`config.mk`:
```
export PLATFORM = asap7
export DESIGN_NAME = uart_tx
export DESIGN_NICKNAME = d
export VERILOG_FILES = /design/src/rtl/uart_tx_pkg.sv /design/src/rtl/uart_tx_baud_gen.sv /design/src/rtl/uart_tx.sv
export SDC_FILE = /design/constraint.sdc
export NUM_CORES = 1
export LEC_CHECK = 0
export ABC_AREA = 1
export BUFFER_PORTS_ARGS = -buffer_cell BUFx2_ASAP7_75t_R
export CAP_MARGIN = 20
export CORE_UTILIZATION = 42
export CORNER = BC
export CTS_CLUSTER_DIAMETER = 30
export DETAILED_ROUTE_END_ITERATION = 6
export HOLD_SLACK_MARGIN = 15.0
export PLACE_DENSITY = 0.6
export SYNTH_ARGS = -nofsm -noshare
export SYNTH_HDL_FRONTEND = slang
export SYNTH_SLANG_ARGS = --single-unit
```
`constraint.sdc`:
```
# times in ps, capacitances in fF
create_clock -name clk -period 270 [get_ports clk]
set_clock_uncertainty 5 [all_clocks]
set_input_delay 27 -clock clk [delete_from_list [all_inputs] [get_ports clk]]
set_output_delay 27 -clock clk [all_outputs]
set_load 0.5 [all_outputs]
```
`src/rtl/uart_tx_pkg.sv`:
```
// Shared definitions for the uart_tx transmitter: FSM state encoding,
// datapath widths and the bit-period helper.
package uart_tx_pkg;

    localparam int unsigned DATA_W = 8;
    localparam int unsigned IDX_W  = 3;

    typedef enum logic [1:0] {
        START = 2'b00,
        DATA  = 2'b01,
        STOP  = 2'b10,
        IDLE  = 2'b11
    } state_t;

    // Clocks per line bit, truncated.
    function automatic int unsigned calc_div(input int unsigned f, input int unsigned baud);
        return f / baud;
    endfunction

endpackage

```
`src/rtl/uart_tx_baud_gen.sv`:
```
// Baud tick generator: one-clock tick every DIV = F/BAUD clocks.
// Ports: clk (system clock), rst (async active-low reset), tick (bit-period pulse).
module uart_tx_baud_gen #(
    parameter int unsigned BAUD = 115200,
    parameter int unsigned F    = 50000000
) (
    input  logic clk,
    input  logic rst,
    output logic tick
);
    import uart_tx_pkg::*;

    localparam int unsigned DIV  = calc_div(F, BAUD);
    localparam int unsigned CW   = (DIV < 2) ? 1 : $clog2(DIV);
    localparam int unsigned LAST = (DIV < 2) ? 0 : DIV - 1;

    if (DIV < 2) begin : g_bad_div
        $error("uart_tx_baud_gen: F/BAUD must be at least 2");
    end

    logic [CW-1:0] cnt;
    logic [CW-1:0] cnt_next;

    // Counter wraps to 0 after reaching LAST.
    always_comb begin
        cnt_next = cnt + CW'(1);
        if (cnt == CW'(LAST)) begin
            cnt_next = '0;
        end
    end

    // tick is high exactly while the counter holds LAST, but comes from a flop.
    always_ff @(posedge clk or negedge rst) begin
        if (!rst) begin
            cnt  <= '0;
            tick <= 1'b0;
        end else begin
            cnt  <= cnt_next;
            tick <= (cnt_next == CW'(LAST));
        end
    end

endmodule

```
`src/rtl/uart_tx.sv`:
```
// Free-running 8N1 UART transmitter: idle bit, start bit, 8 data bits LSB
// first, stop bit, repeated back-to-back. data is latched at each frame start.
// Ports: clk (system clock), rst (async active-low reset),
//        data (byte for the next frame), tx (registered serial line, idle 1).
module uart_tx #(
    parameter int unsigned BAUD = 115200,
    parameter int unsigned F    = 50000000
) (
    input  logic       clk,
    input  logic       rst,
    input  logic [7:0] data,
    output logic       tx
);
    import uart_tx_pkg::*;

    logic              tick;
    state_t            state;
    logic [DATA_W-1:0] shreg;
    logic [IDX_W-1:0]  idx;

    uart_tx_baud_gen #(
        .BAUD (BAUD),
        .F    (F)
    ) u_baud_gen (
        .clk  (clk),
        .rst  (rst),
        .tick (tick)
    );

    // Frame sequencer; tx is loaded with the level of the state being entered.
    always_ff @(posedge clk or negedge rst) begin
        if (!rst) begin
            state <= IDLE;
            tx    <= 1'b1;
            shreg <= '0;
            idx   <= '0;
        end else if (tick) begin
            case (state)
                IDLE: begin
                    state <= START;
                    shreg <= data;
                    idx   <= '0;
                    tx    <= 1'b0;
                end
                START: begin
                    state <= DATA;
                    idx   <= '0;
                    tx    <= shreg[0];
                end
                DATA: begin
                    if (idx == IDX_W'(7)) begin
                        state <= STOP;
                        tx    <= 1'b1;
                    end else begin
                        idx <= idx + IDX_W'(1);
                        tx  <= shreg[idx + IDX_W'(1)];
                    end
                end
                default: begin
                    state <= IDLE;
                    tx    <= 1'b1;
                end
            endcase
        end
    end

endmodule

```
==> summary.txt, run 1 <==
Clocking
  – Number of buffers added by the clock tree synthesis step: 3
  – H-tree Lvls: 1
  – Worst skew pair latency: 36 ps
  – Clock sink count: 24
  – Hold-fix buffers at CTS: 21
  – CTS-repair resized insts: 0
  – Buffers inserted during post-CTS setup optimization: 0
  – Max Root-Sink Buffers: 2
  – TritonCTS clock tree: built
  – CTS clk-pin slew, worst paths: 29 ps
  – Root Buffer Master: BUFx2_ASAP7_75t_R

Floorplanning
  – Area of the core: 45.9 µm²
  – Die Wd: 8.87 µm
  – Ports: 11
  – Initial core utilization: 43.2%
  – Number of cell rows: 25
  – Chip height: 8.87 µm
  – Total die area: 78.7 µm²

Pwr
  – Max IR drop VDD: 1.64 mV
  – Power density of the placed cells: between 6000 and 7000 nW/µm²
  – Leak pwr: 0.0123 µW
  – Overall Power: roughly 160 µW

Layout
  – Final Net Count: 204
  – Number of fillers in the final layout: 252
  – Number of antenna cells inserted: 0
  – Share of cells above drive strength 1: 31.1%
  – Register Area: 9.10 µm²
  – Area of combinational cells with multiple inputs: 9.37 µm²
  – Synthesis-to-layout area growth: 23.9%
  – Final Instance Area: between 20 and 25 µm²

Worst setup path
  – Largest fanout on the critical path: 6
  – Worst Path Arrival: 207 ps
  – Type of the worst setup path: register to register
  – Worst Path Required: 290 ps
  – Launching element type of the critical path: register
  – Crit path capture type: register

STA
  – Count of final max-slew check failures: 0
  – Final critical path time including I/O delays and setup: 187 ps
  – Summed negative setup slack over all endpoints: 0 ps
  – Number of endpoints with negative hold slack in the final report: 0
  – Slew headroom: between 60% and 70%
  – Setup violation total in the final timing report: 0
  – RSZ-0062 raised after global routing: no
  – Worst slew pin tran: 105 ps
  – Maximum clock frequency: 5340 MHz
  – Final worst-path cycle share: 69.3%

Detailed routing
  – Drt total wl: 317 µm
  – Antenna viol nets, final: 0
  – Average wire per standard cell: 1.30 µm
  – First-pass iteration count of the detailed router: 3
  – Via count normalized by instance count: around 5.4
  – Vias post-DR: about 1,300
  – DRC: 0
  – DR iter-0 viols: 20

Yosys
  – Dominant synthesized flop cell: DFFASRHQNx1_ASAP7_75t_R
  – Proportion of synthesized flip-flops having asynchronous set or reset: 100%
  – Synthesis Warnings: 1
  – Unique masters post-synth: 27
  – Post-synthesis cell count: 139
  – Synth Cell Area: 19.8 µm²
  – Sequential cell area fraction in the yosys report: 45.8%
  – Yosys reg bits: 24
  – Mean instance size in the synthesized netlist: 0.143 µm²

Global route
  – Global-route wire length before repair: 538 µm
  – Overflow after GRT: 0
  – Maximum number of pins on one net before global-route repair: 22
  – Via count of the first global-routing pass: 1,244
  – All-layer global routing usage: under 10%

Flow run
  – Maximum Capacitance Violations: 0

Placement
  – Routability Congestion: 0.489
  – Port Buffers: 10
  – Post-place instance area: ~23 µm²
  – Dpl hpwl: 235 µm

Outcome
  – Status: finished, final reports clean

Min path
  – Class of the worst hold path: primary input to register
worst max-delay path, stage by stage, from the launching register on:
cell and delay [ps]:
DFFASRHQNx1_ASAP7_75t_R 62, NOR2x2_ASAP7_75t_R 17, NAND2x2_ASAP7_75t_R 22, INVx2_ASAP7_75t_R 10
NAND2x1_ASAP7_75t_R 11, XOR2x2_ASAP7_75t_R 28, NAND3x1_ASAP7_75t_R 11, NOR2x2_ASAP7_75t_R 7
path summary, 6_finish.rpt:
kind / from / end / slack (ps) / cells after the start
worst max register to register: u_baud_gen.cnt[0]$_DFF_PN0_ / u_baud_gen.tick$_DFF_PN0_ / 83 / 7
worst max-delay path: u_baud_gen.cnt[0]$_DFF_PN0_ / u_baud_gen.tick$_DFF_PN0_ / 83 / 7
max in group asynchronous: rst / shreg[7]$_DFFE_PN0P_ / 203 / 5
min in group asynchronous: rst / tx$_DFFE_PN1P_ / 23 / 5
worst min-delay path: data[4] / shreg[4]$_DFFE_PN0P_ / 19 / 4
worst min register to register: u_baud_gen.cnt[0]$_DFF_PN0_ / u_baud_gen.cnt[0]$_DFF_PN0_ / 38 / 0
metrics by stage:
stage | utilization (%) | cells | hold slack [ps] | setup WS [ps]
after floorplan | - | 162 | -3.79 | 94.2
after global placement | 49.3 | 218 | 35.7 | 87.0
after detailed placement | 49.3 | 218 | 36.4 | 86.0
after CTS | 53.5 | 243 | 18.0 | 83.4
after global routing | 53.5 | 243 | 17.9 | 76.8
final | 53.5 | 243 | 18.6 | 82.9
placed cells by master (no fill, tap or decap):
master / instances
AND2x2_ASAP7_75t_R: 5
AND3x1_ASAP7_75t_R: 6
AND3x2_ASAP7_75t_R: 1
AND5x1_ASAP7_75t_R: 1
AO21x1_ASAP7_75t_R: 12
AOI21x1_ASAP7_75t_R: 4
AOI22x1_ASAP7_75t_R: 1
BUFx2_ASAP7_75t_R: 34
BUFx8_ASAP7_75t_R: 1
DFFASRHQNx1_ASAP7_75t_R: 24
INVx1_ASAP7_75t_R: 19
INVx2_ASAP7_75t_R: 2
NAND2x1_ASAP7_75t_R: 14
NAND2x2_ASAP7_75t_R: 2
NAND3x1_ASAP7_75t_R: 2
NOR2x1_ASAP7_75t_R: 15
NOR2x2_ASAP7_75t_R: 5
NOR3x1_ASAP7_75t_R: 3
OA211x2_ASAP7_75t_R: 1
OA21x2_ASAP7_75t_R: 5
OAI21x1_ASAP7_75t_R: 4
OAI22x1_ASAP7_75t_R: 1
OR3x1_ASAP7_75t_R: 1
OR4x1_ASAP7_75t_R: 2
TIEHIx1_ASAP7_75t_R: 24
XNOR2x2_ASAP7_75t_R: 1
XOR2x2_ASAP7_75t_R: 3
state kept, by name, indices dropped and copies added, names as in the netlist:
name / cells
idx: 3
shreg: 8
state: 2
tx: 1
u_baud_gen.cnt: 9
u_baud_gen.tick: 1
cells in the mapped netlist, types with 2 or more instances:
library cell	count	share of area, %
NOR2x2_ASAP7_75t_R	5	3.7
NAND3x1_ASAP7_75t_R	2	1.6
AOI21x1_ASAP7_75t_R	4	2.4
BUFx3_ASAP7_75t_R	3	1.3
NAND2x2_ASAP7_75t_R	2	1.5
INVx2_ASAP7_75t_R	2	0.59
AND2x2_ASAP7_75t_R	5	2.2
NAND2x1_ASAP7_75t_R	14	6.2
NOR2x1_ASAP7_75t_R	15	6.6
OA21x2_ASAP7_75t_R	5	2.6
DFFASRHQNx1_ASAP7_75t_R	24	46
INVx1_ASAP7_75t_R	19	4.2
XOR2x2_ASAP7_75t_R	3	2.4
NOR3x1_ASAP7_75t_R	3	2.4
AO21x1_ASAP7_75t_R	12	5.3
OR4x1_ASAP7_75t_R	2	1.0
AND3x1_ASAP7_75t_R	6	2.6
OAI21x1_ASAP7_75t_R	4	2.4
kinds of logic (layout without fill, tap and decap cells):
| group | count (synthesis) | after routing | share of synthesized area [%] |
|---|---|---|---|
| buffers and inverters | 25 | 56 | 6.69 |
| other | 1 | 24 | 0.220 |
| and+or+nand+nor | 57 | 57 | 29.4 |
| DFF | 24 | 24 | 45.8 |
| AOI/OAI and AO/OA | 28 | 28 | 14.6 |
| xor gates and xnor gates | 4 | 4 | 3.23 |
layer usage:
metal	wire, µm	GRT usage [%]	vias up
M1	-	-	525
M2	131	12.4	730
M3	161	11.0	44
M4	16	1.06	11
M5	7	1.33	0
M6	0	0	0
M7	0	0	-
power breakdown:
group | internal, µW | switching [µW]
sequential | 77.3 | 0
clock | 31.9 | 39.9
combinational | 7.28 | 7.99
layout make-up:
class / instances / area share [%]
repair buffers: 31 / 9.19
clock buffers: 4 / 1.60
well taps: 50 / 5.93
multi-input cells: 89 / 38.1
inverters: 21 / 3.86
tie cells: 24 / 4.27
flip-flops and latches: 24 / 37.0
No activity file was read; power rests on OpenSTA's default activity.
==> run 2: changes to the inputs <==
--- a/config.mk
+++ b/config.mk
@@ -13,7 +13,7 @@
 export CTS_CLUSTER_DIAMETER = 30
 export DETAILED_ROUTE_END_ITERATION = 6
 export HOLD_SLACK_MARGIN = 15.0
-export PLACE_DENSITY = 0.6
+export PLACE_DENSITY = 0.62
 export SYNTH_ARGS = -nofsm -noshare
 export SYNTH_HDL_FRONTEND = slang
 export SYNTH_SLANG_ARGS = --single-unit
==> constraint.sdc (replaced) <==
# times in ps, capacitances in fF
create_clock -name clk -period 170 [get_ports clk]
set_clock_uncertainty 5 [all_clocks]
set_input_delay 17 -clock clk [delete_from_list [all_inputs] [get_ports clk]]
set_output_delay 17 -clock clk [all_outputs]
set_load 0.5 [all_outputs]
==> run 2 against run 1 <==
  * The run now ends with setup timing unresolved
  * Core utilization is 4.0 points higher
  * Clock power is 35% higher
  * Sequential share of layout area is 2.6 points lower
  * First-iteration DRC count is 15% higher
  * Design area is 7.5% higher
  * Global-route usage is 0.076 points higher
  * Via count is 6.9% higher
  * Hold slack hardly changed
  * Largest cell class unchanged
==> summary.txt, run 2 (synthesis gave the netlist of run 1 again) <==
Outcome
  – Status: finished, violations left
  – Violated checks: setup timing

Floorplanning
  – Initial core utilization: 43.2% (unchanged)
  – Total die area: 78.7 µm² (unchanged)
  – Chip height: 8.87 µm (unchanged)
  – Area of the core: 45.9 µm² (unchanged)
  – Ports: 11 (unchanged)
  – Number of cell rows: 25 (unchanged)
  – Die Wd: 8.87 µm (unchanged)

Global route
  – Via count of the first global-routing pass: 1,388 (+12%)
  – Maximum number of pins on one net before global-route repair: 25 (+14%)
  – Busiest grt layer: M2
  – M4 Use GR: 1.53% (+0.48 points)
  – GRT M2 Usage: 12.3% (-0.030 points)
  – Overflow after GRT: 0 (unchanged)
  – GR M3 Demand/Resource: 10.7% (-0.24 points)
  – Global-route wire length before repair: 550 µm (+2.2%)
  – All-layer global routing usage: 5.40% (+0.076 points)

Layout
  – Commonest non-fill, non-tap cell in the layout: BUFx2_ASAP7_75t_R
  – Share of cells above drive strength 1: 39.1% (+8.0 points)
  – Layout Utilization: 57.5% (+4.0 points)
  – Top register by number of flip-flops: u_baud_gen.cnt
  – Leading registers by flop count: u_baud_gen.cnt x9, shreg x8, idx x3
  – Synthesis-to-layout area growth: 33.1%
  – Final Net Count: 226 (+11%)
  – Number of antenna cells inserted: 0 (unchanged)
  – Number of fillers in the final layout: 240 (-4.8%)
  – Commonest cells after routing, fill and taps aside: BUFx2_ASAP7_75t_R, DFFASRHQNx1_ASAP7_75t_R, TIEHIx1_ASAP7_75t_R
  – Max reg flops: 9 (unchanged)
  – Non-filler cells in the finished layout: 265 (+9.1%)

Clocking
  – Root Buffer Master: BUFx2_ASAP7_75t_R
  – Worst skew pair latency: 38 ps (+2 ps)
  – Max Root-Sink Buffers: 2 (unchanged)
  – CTS clk-pin slew, worst paths: 33 ps (+3 ps)
  – Clock sink count: 24 (unchanged)
  – H-tree Lvls: 1 (unchanged)
  – Number of buffers added by the clock tree synthesis step: 3 (unchanged)
  – TritonCTS clock tree: built

Worst setup path
  – Crit path buffers/inverters: 1 (unchanged)
  – Dominant cell type by count on the critical path: NOR2x2_ASAP7_75t_R
  – Launching element type of the critical path: register
  – Largest incremental delay on the critical path: 59 ps (-3 ps)
  – Library cell contributing the largest single delay on the critical path: DFFASRHQNx1_ASAP7_75t_R
  – Crit path capture type: register
  – Largest fanout on the critical path: 4 (-2)
  – Crit path max-delay family: simple AND/OR/NAND/NOR gates
  – Worst Path Arrival: 207 ps (about the same)
  – Worst Path Required: 201 ps (-89 ps)
  – Cells traversed along the worst timing path: NOR2x2, NAND2x2, BUFx6f, NOR2x2, AND3x1, NOR2x2, NAND2x1, NOR2x2
  – Type of the worst setup path: register to register

STA
  – Final worst setup slack: -5.27 ps (-88.2 ps)
  – Worst hold slack: 18.7 ps (+0.0275 ps)
  – Count of final max-slew check failures: 0 (unchanged)
  – Number of endpoints with negative hold slack in the final report: 0 (unchanged)
  – Final worst-path cycle share: 103% (+34 points)
  – Worst slew pin tran: 84.4 ps (-20.2 ps)
  – Final critical path time including I/O delays and setup: 175 ps (-11.8 ps)
  – Setup violation total in the final timing report: 2 (+2)
  – Slew headroom: 73.6% (+6.3 points)
  – RSZ-0062 raised after global routing: yes
  – Maximum clock frequency: 5710 MHz (+6.8%)

Flow run
  – Maximum Capacitance Violations: 0 (unchanged)

Detailed routing
  – Via count normalized by instance count: 5.28 (-2.0%)
  – Average wire per standard cell: 1.20 µm (-7.7%)
  – Vias post-DR: 1,400 (+6.9%)
  – Antenna viol nets, final: 0 (unchanged)
  – DRC: 0 (unchanged)
  – Drt total wl: 319 µm (+0.63%)
  – First-pass iteration count of the detailed router: 2 (-1)
  – DR iter-0 viols: 23 (+15%)

Placement
  – Cells after DPL: 231 (+6.0%)
  – Dpl hpwl: 234 µm (-0.42%)
  – Port Buffers: 10 (unchanged)
  – Routability Congestion: 0.491 (+0.49%)

Pwr
  – Leak pwr: 0.0150 µW (+22%)
  – Power density of the placed cells: 9200 nW/µm² (+38%)
  – Max IR drop VDD: 2.95 mV (+80%)

Min path
  – Class of the worst hold path: primary input to register
## run 2: changes by cell type in the layout (fill, tap and decap cells not counted), sizes merged
cell	change
BUF	+21
INV	+1
## run 2: worst register-to-register path, stage by stage (launching register included)
cell and delay (ps):
DFFASRHQNx1_ASAP7_75t_R 59, NOR2x2_ASAP7_75t_R 16, NAND2x2_ASAP7_75t_R 13, BUFx6f_ASAP7_75t_R 17
NOR2x2_ASAP7_75t_R 8, AND3x1_ASAP7_75t_R 23, NOR2x2_ASAP7_75t_R 11, NAND2x1_ASAP7_75t_R 14
NOR2x2_ASAP7_75t_R 9
## run 2: path summary, 6_finish.rpt
path / endpoint / slack [ps] / cells after the start / start
worst max-delay path: u_baud_gen.tick$_DFF_PN0_ / -5 / 8 / u_baud_gen.cnt[1]$_DFF_PN0_
min in group asynchronous: u_baud_gen.cnt[3]$_DFF_PN0_ / 27 / 5 / rst
max in group asynchronous: tx$_DFFE_PN1P_ / 92 / 5 / rst
worst min-delay path: shreg[1]$_DFFE_PN0P_ / 19 / 5 / data[1]
worst max register to register: u_baud_gen.tick$_DFF_PN0_ / -5 / 8 / u_baud_gen.cnt[1]$_DFF_PN0_
worst min register to register: u_baud_gen.cnt[0]$_DFF_PN0_ / 35 / 0 / u_baud_gen.cnt[0]$_DFF_PN0_
## run 2: metal layers
layer	vias to the layer above	share of wire (%)	routed length [µm]
M1	569	-	-
M2	768	39	126
M3	53	50	161
M4	10	7.8	25
M5	0	2.2	7
M6	0	0	0
M7	-	0	0
## run 2: area by class of cell
cell class                 count  area, µm²  share of cell area (%)
sequential                    24       9.10                    34.4
tie                           24       1.05                    3.97
timing repair buffer          53       4.17                    15.8
tap                           50       1.46                    5.52
multi-input combinational     89       9.37                    35.5
clock buffer                   3      0.219                   0.828
inverter                      21      0.977                    3.70
clock inverter                 1     0.0729                   0.276
## run 2: repair_timing
item / 4_1_cts / 5_1_grt
setup buffers: 1 / 1
hold buffers: 27 / 1
pin swaps: 2 / 3
setup endpoints to repair: 1 / 6
endpoints found under the hold margin: 32 / 1
resized for setup: 0 / 3
gates cloned: 0 / 0
## run 2: metrics by stage
stage	area [µm²]	total power, µW	TNS, ps	worst slack (ps)
after floorplan	20.8	132	-4.95	-4.95
after global routing	26.4	252	-13.8	-9.42
after global placement	23.9	140	-1.29	-1.29
after CTS	26.2	245	-5.04	-5.04
after detailed placement	23.9	141	-3.08	-3.08
final	26.4	243	-5.93	-5.27
## run 2: power by group
part           internal, µW  switching [µW]
Clock                  27.7            68.9
Sequential              123               0
Combinational          11.2            12.6
Total                   162            81.4
==> run 3: changes to the inputs <==
--- a/config.mk
+++ b/config.mk
@@ -10,6 +10,7 @@
 export CAP_MARGIN = 20
 export CORE_UTILIZATION = 42
 export CORNER = BC
+export CTS_BUF_LIST = BUFx8_ASAP7_75t_R
 export CTS_CLUSTER_DIAMETER = 30
 export DETAILED_ROUTE_END_ITERATION = 6
 export HOLD_SLACK_MARGIN = 15.0
==> run 3 against run 2 <==
  * The run still ends with setup timing unresolved
  * Wire length decreased by 0.94%
  * Combinational power decreased by 2%
  * Clock power increased by 59%
==> summary.txt, run 3 (synthesis gave the netlist of run 1 again) <==
Outcome
  – Violated checks: setup timing
  – Status: finished, violations left

Pwr
  – Power density of the placed cells: 11,300 nW/µm² (+23%)
  – Overall Power: 301 µW (+24%)
  – Switching part of the total power: 27.6% (-5.8 points)
  – Leak pwr: 0.0152 µW (+1.8%)
  – Max IR drop VDD: 4.26 mV (+44%)
  – Portion of total power attributed to combinational logic: 7.7% (-2.1 points)
  – Net load switching power: 83.3 µW (+2.3%)
  – Cell internal pwr: 218 µW (+35%)
  – Proportion of power drawn by the clock network: 51.2% (+12 points)
  – Share of total power in sequential cells: 41.1% (-9.4 points)

Detailed routing
  – DR iter-0 viols: 25 (+8.7%)
  – DRC: 0 (unchanged)
  – Drt total wl: 316 µm (-0.94%)
  – Via count normalized by instance count: 5.29 (about the same)
  – Vias post-DR: 1,396 (-0.29%)
  – Antenna viol nets, final: 0 (unchanged)
  – First-pass iteration count of the detailed router: 2 (unchanged)
  – Average wire per standard cell: 1.20 µm (-0.57%)

Clocking
  – TritonCTS clock tree: built
  – Number of buffers added by the clock tree synthesis step: 3 (unchanged)
  – H-tree Lvls: 1 (unchanged)
  – Clock sink count: 24 (unchanged)
  – CTS clk-pin slew, worst paths: 13 ps (-20 ps)
  – Max Root-Sink Buffers: 2 (unchanged)
  – Worst skew pair latency: 35 ps (-3 ps)
  – Root Buffer Master: BUFx8_ASAP7_75t_R

Worst setup path
  – Crit path max-delay family: simple AND/OR/NAND/NOR gates
  – Largest fanout on the critical path: 4 (unchanged)
  – Library cell contributing the largest single delay on the critical path: DFFASRHQNx1_ASAP7_75t_R
  – Crit path capture type: register
  – Crit path buffers/inverters: 1 (unchanged)
  – Largest incremental delay on the critical path: 53 ps (-5 ps)
  – Cells traversed along the worst timing path: NOR2x2, NAND2x2, BUFx6f, NOR2x2, AND3x1, NOR2x2, NAND2x1, NOR2x2
  – Dominant cell type by count on the critical path: NOR2x2_ASAP7_75t_R
  – Worst Path Required: 187 ps (-14 ps)
  – Worst Path Arrival: 191 ps (-16 ps)
  – Launching element type of the critical path: register
  – Type of the worst setup path: register to register

Global route
  – Overflow after GRT: 0 (unchanged)
  – Via count of the first global-routing pass: 1,392 (+0.29%)
  – All-layer global routing usage: 5.37% (-0.028 points)
  – Maximum number of pins on one net before global-route repair: 25 (unchanged)
  – Busiest grt layer: M2
  – M4 Use GR: 1.69% (+0.16 points)
  – Global-route wire length before repair: 549 µm (-0.18%)
  – GR M3 Demand/Resource: 10.7% (unchanged)
  – GRT M2 Usage: 12.3% (unchanged)

Layout
  – Max reg flops: 9 (unchanged)
  – Commonest non-fill, non-tap cell in the layout: BUFx2_ASAP7_75t_R
  – Non-filler cells in the finished layout: 264 (-0.38%)
  – Share of cells above drive strength 1: 38.3% (-0.75 points)
  – Register Area: 9.10 µm² (unchanged)
  – Top register by number of flip-flops: u_baud_gen.cnt
  – Number of antenna cells inserted: 0 (unchanged)
  – Number of fillers in the final layout: 239 (-0.42%)
  – Final Net Count: 225 (-0.44%)
  – Synthesis-to-layout area growth: 34.2%
  – Commonest cells after routing, fill and taps aside: BUFx2_ASAP7_75t_R, DFFASRHQNx1_ASAP7_75t_R, TIEHIx1_ASAP7_75t_R
  – Area of combinational cells with multiple inputs: 9.37 µm² (unchanged)
  – Leading registers by flop count: u_baud_gen.cnt x9, shreg x8, idx x3
  – Layout Utilization: 58.0% (+0.48 points)

STA
  – Maximum clock frequency: 5760 MHz (+1.0%)
  – Count of final max-slew check failures: 0 (unchanged)
  – Worst slew pin tran: 83.0 ps (-1.42 ps)
  – Slew headroom: 74.1% (+0.44 points)
  – Final worst-path cycle share: 102% (-1.0 points)
  – Number of endpoints with negative hold slack in the final report: 0 (unchanged)
  – Worst hold slack: 21.4 ps (+2.74 ps)
  – Setup violation total in the final timing report: 1 (-1)
  – RSZ-0062 raised after global routing: yes
  – Final worst setup slack: -3.51 ps (+1.76 ps)
  – Final critical path time including I/O delays and setup: 174 ps (-1.76 ps)

Floorplanning
  – Initial core utilization: 43.2% (unchanged)
  – Number of cell rows: 25 (unchanged)
  – Chip height: 8.87 µm (unchanged)
  – Area of the core: 45.9 µm² (unchanged)
  – Total die area: 78.7 µm² (unchanged)
  – Die Wd: 8.87 µm (unchanged)
  – Ports: 11 (unchanged)

Min path
  – Class of the worst hold path: primary input to async pin

Placement
  – Routability Congestion: 0.491 (unchanged)
  – Port Buffers: 10 (unchanged)
  – Dpl hpwl: 234 µm (unchanged)
  – Pre-CTS setup slack: -3.08 ps (unchanged)
  – Cells after DPL: 231 (unchanged)

Flow run
  – Maximum Capacitance Violations: 0 (unchanged)
[run 3: cell count changes in the layout (fill, tap and decap cells not counted)]
cell               before  now
BUFx2_ASAP7_75t_R      41   37
BUFx8_ASAP7_75t_R       0    3
INVx1_ASAP7_75t_R      17   18
INVx2_ASAP7_75t_R       4    3
[run 3: worst paths after layout]
check / cells after the start / endpoint / startpoint / slack, ps
max reg2reg: 8 / u_baud_gen.tick$_DFF_PN0_ / u_baud_gen.cnt[0]$_DFF_PN0_ / -4
min reg2reg: 0 / u_baud_gen.cnt[0]$_DFF_PN0_ / u_baud_gen.cnt[0]$_DFF_PN0_ / 36
max in group asynchronous: 4 / tx$_DFFE_PN1P_ / rst / 100
min: 4 / u_baud_gen.cnt[3]$_DFF_PN0_ / rst / 21
max: 8 / u_baud_gen.tick$_DFF_PN0_ / u_baud_gen.cnt[0]$_DFF_PN0_ / -4
min in group clk: 5 / shreg[1]$_DFFE_PN0P_ / data[1] / 24
[run 3: final cells by class]
class	instances	share of cell area [%]
clock buffers	3	1.97
clock inverters	1	0.274
inverters	21	3.61
multi-input cells	89	35.2
flip-flops and latches	24	34.2
well taps	50	5.47
tie cells	24	3.94
repair buffers	52	15.4
[run 3: per-layer routing]
metal	part of all wire, %	wire, µm	vias up
M7	0	0	-
M1	-	-	567
M2	40	125	757
M3	50	157	63
M4	8.5	27	9
M6	0	0	0
M5	1.6	5	0
[run 3: stage by stage]
step                cell area, µm²  TNS, ps
CTS                           26.5    -3.26
floorplan                     20.8    -4.95
global placement              23.9    -1.29
global route                  26.6    -9.42
detailed placement            23.9    -3.08
finish                        26.6    -3.51
[run 3: worst register-to-register path, stage delays in order (launching register included)]
cell                     delay (ps)
DFFASRHQNx1_ASAP7_75t_R          53
NOR2x2_ASAP7_75t_R               17
NAND2x2_ASAP7_75t_R              17
BUFx6f_ASAP7_75t_R               17
NOR2x2_ASAP7_75t_R                8
AND3x1_ASAP7_75t_R               17
NOR2x2_ASAP7_75t_R               10
NAND2x1_ASAP7_75t_R              10
NOR2x2_ASAP7_75t_R                8
[run 3: repair_timing]
action	CTS	global route
hold buffers	27	0
setup endpoints to repair	1	3
gates resized for setup	0	2
pin swaps	2	2
setup buffers	1	1
hold endpoints to repair	32	0
[run 3: power groups by stage]
| stage | logic, µW | clock network, µW | registers (µW) |
|---|---|---|---|
| 2_1_floorplan | 4.69 | 0 | 127 |
| 3_3_place_gp | 13.5 | 0 | 127 |
| 3_5_place_dp | 13.6 | 0 | 127 |
| 4_1_cts | 23.0 | 157 | 124 |
| 5_1_grt | 24.5 | 163 | 124 |
| 6_report | 23.2 | 154 | 124 |
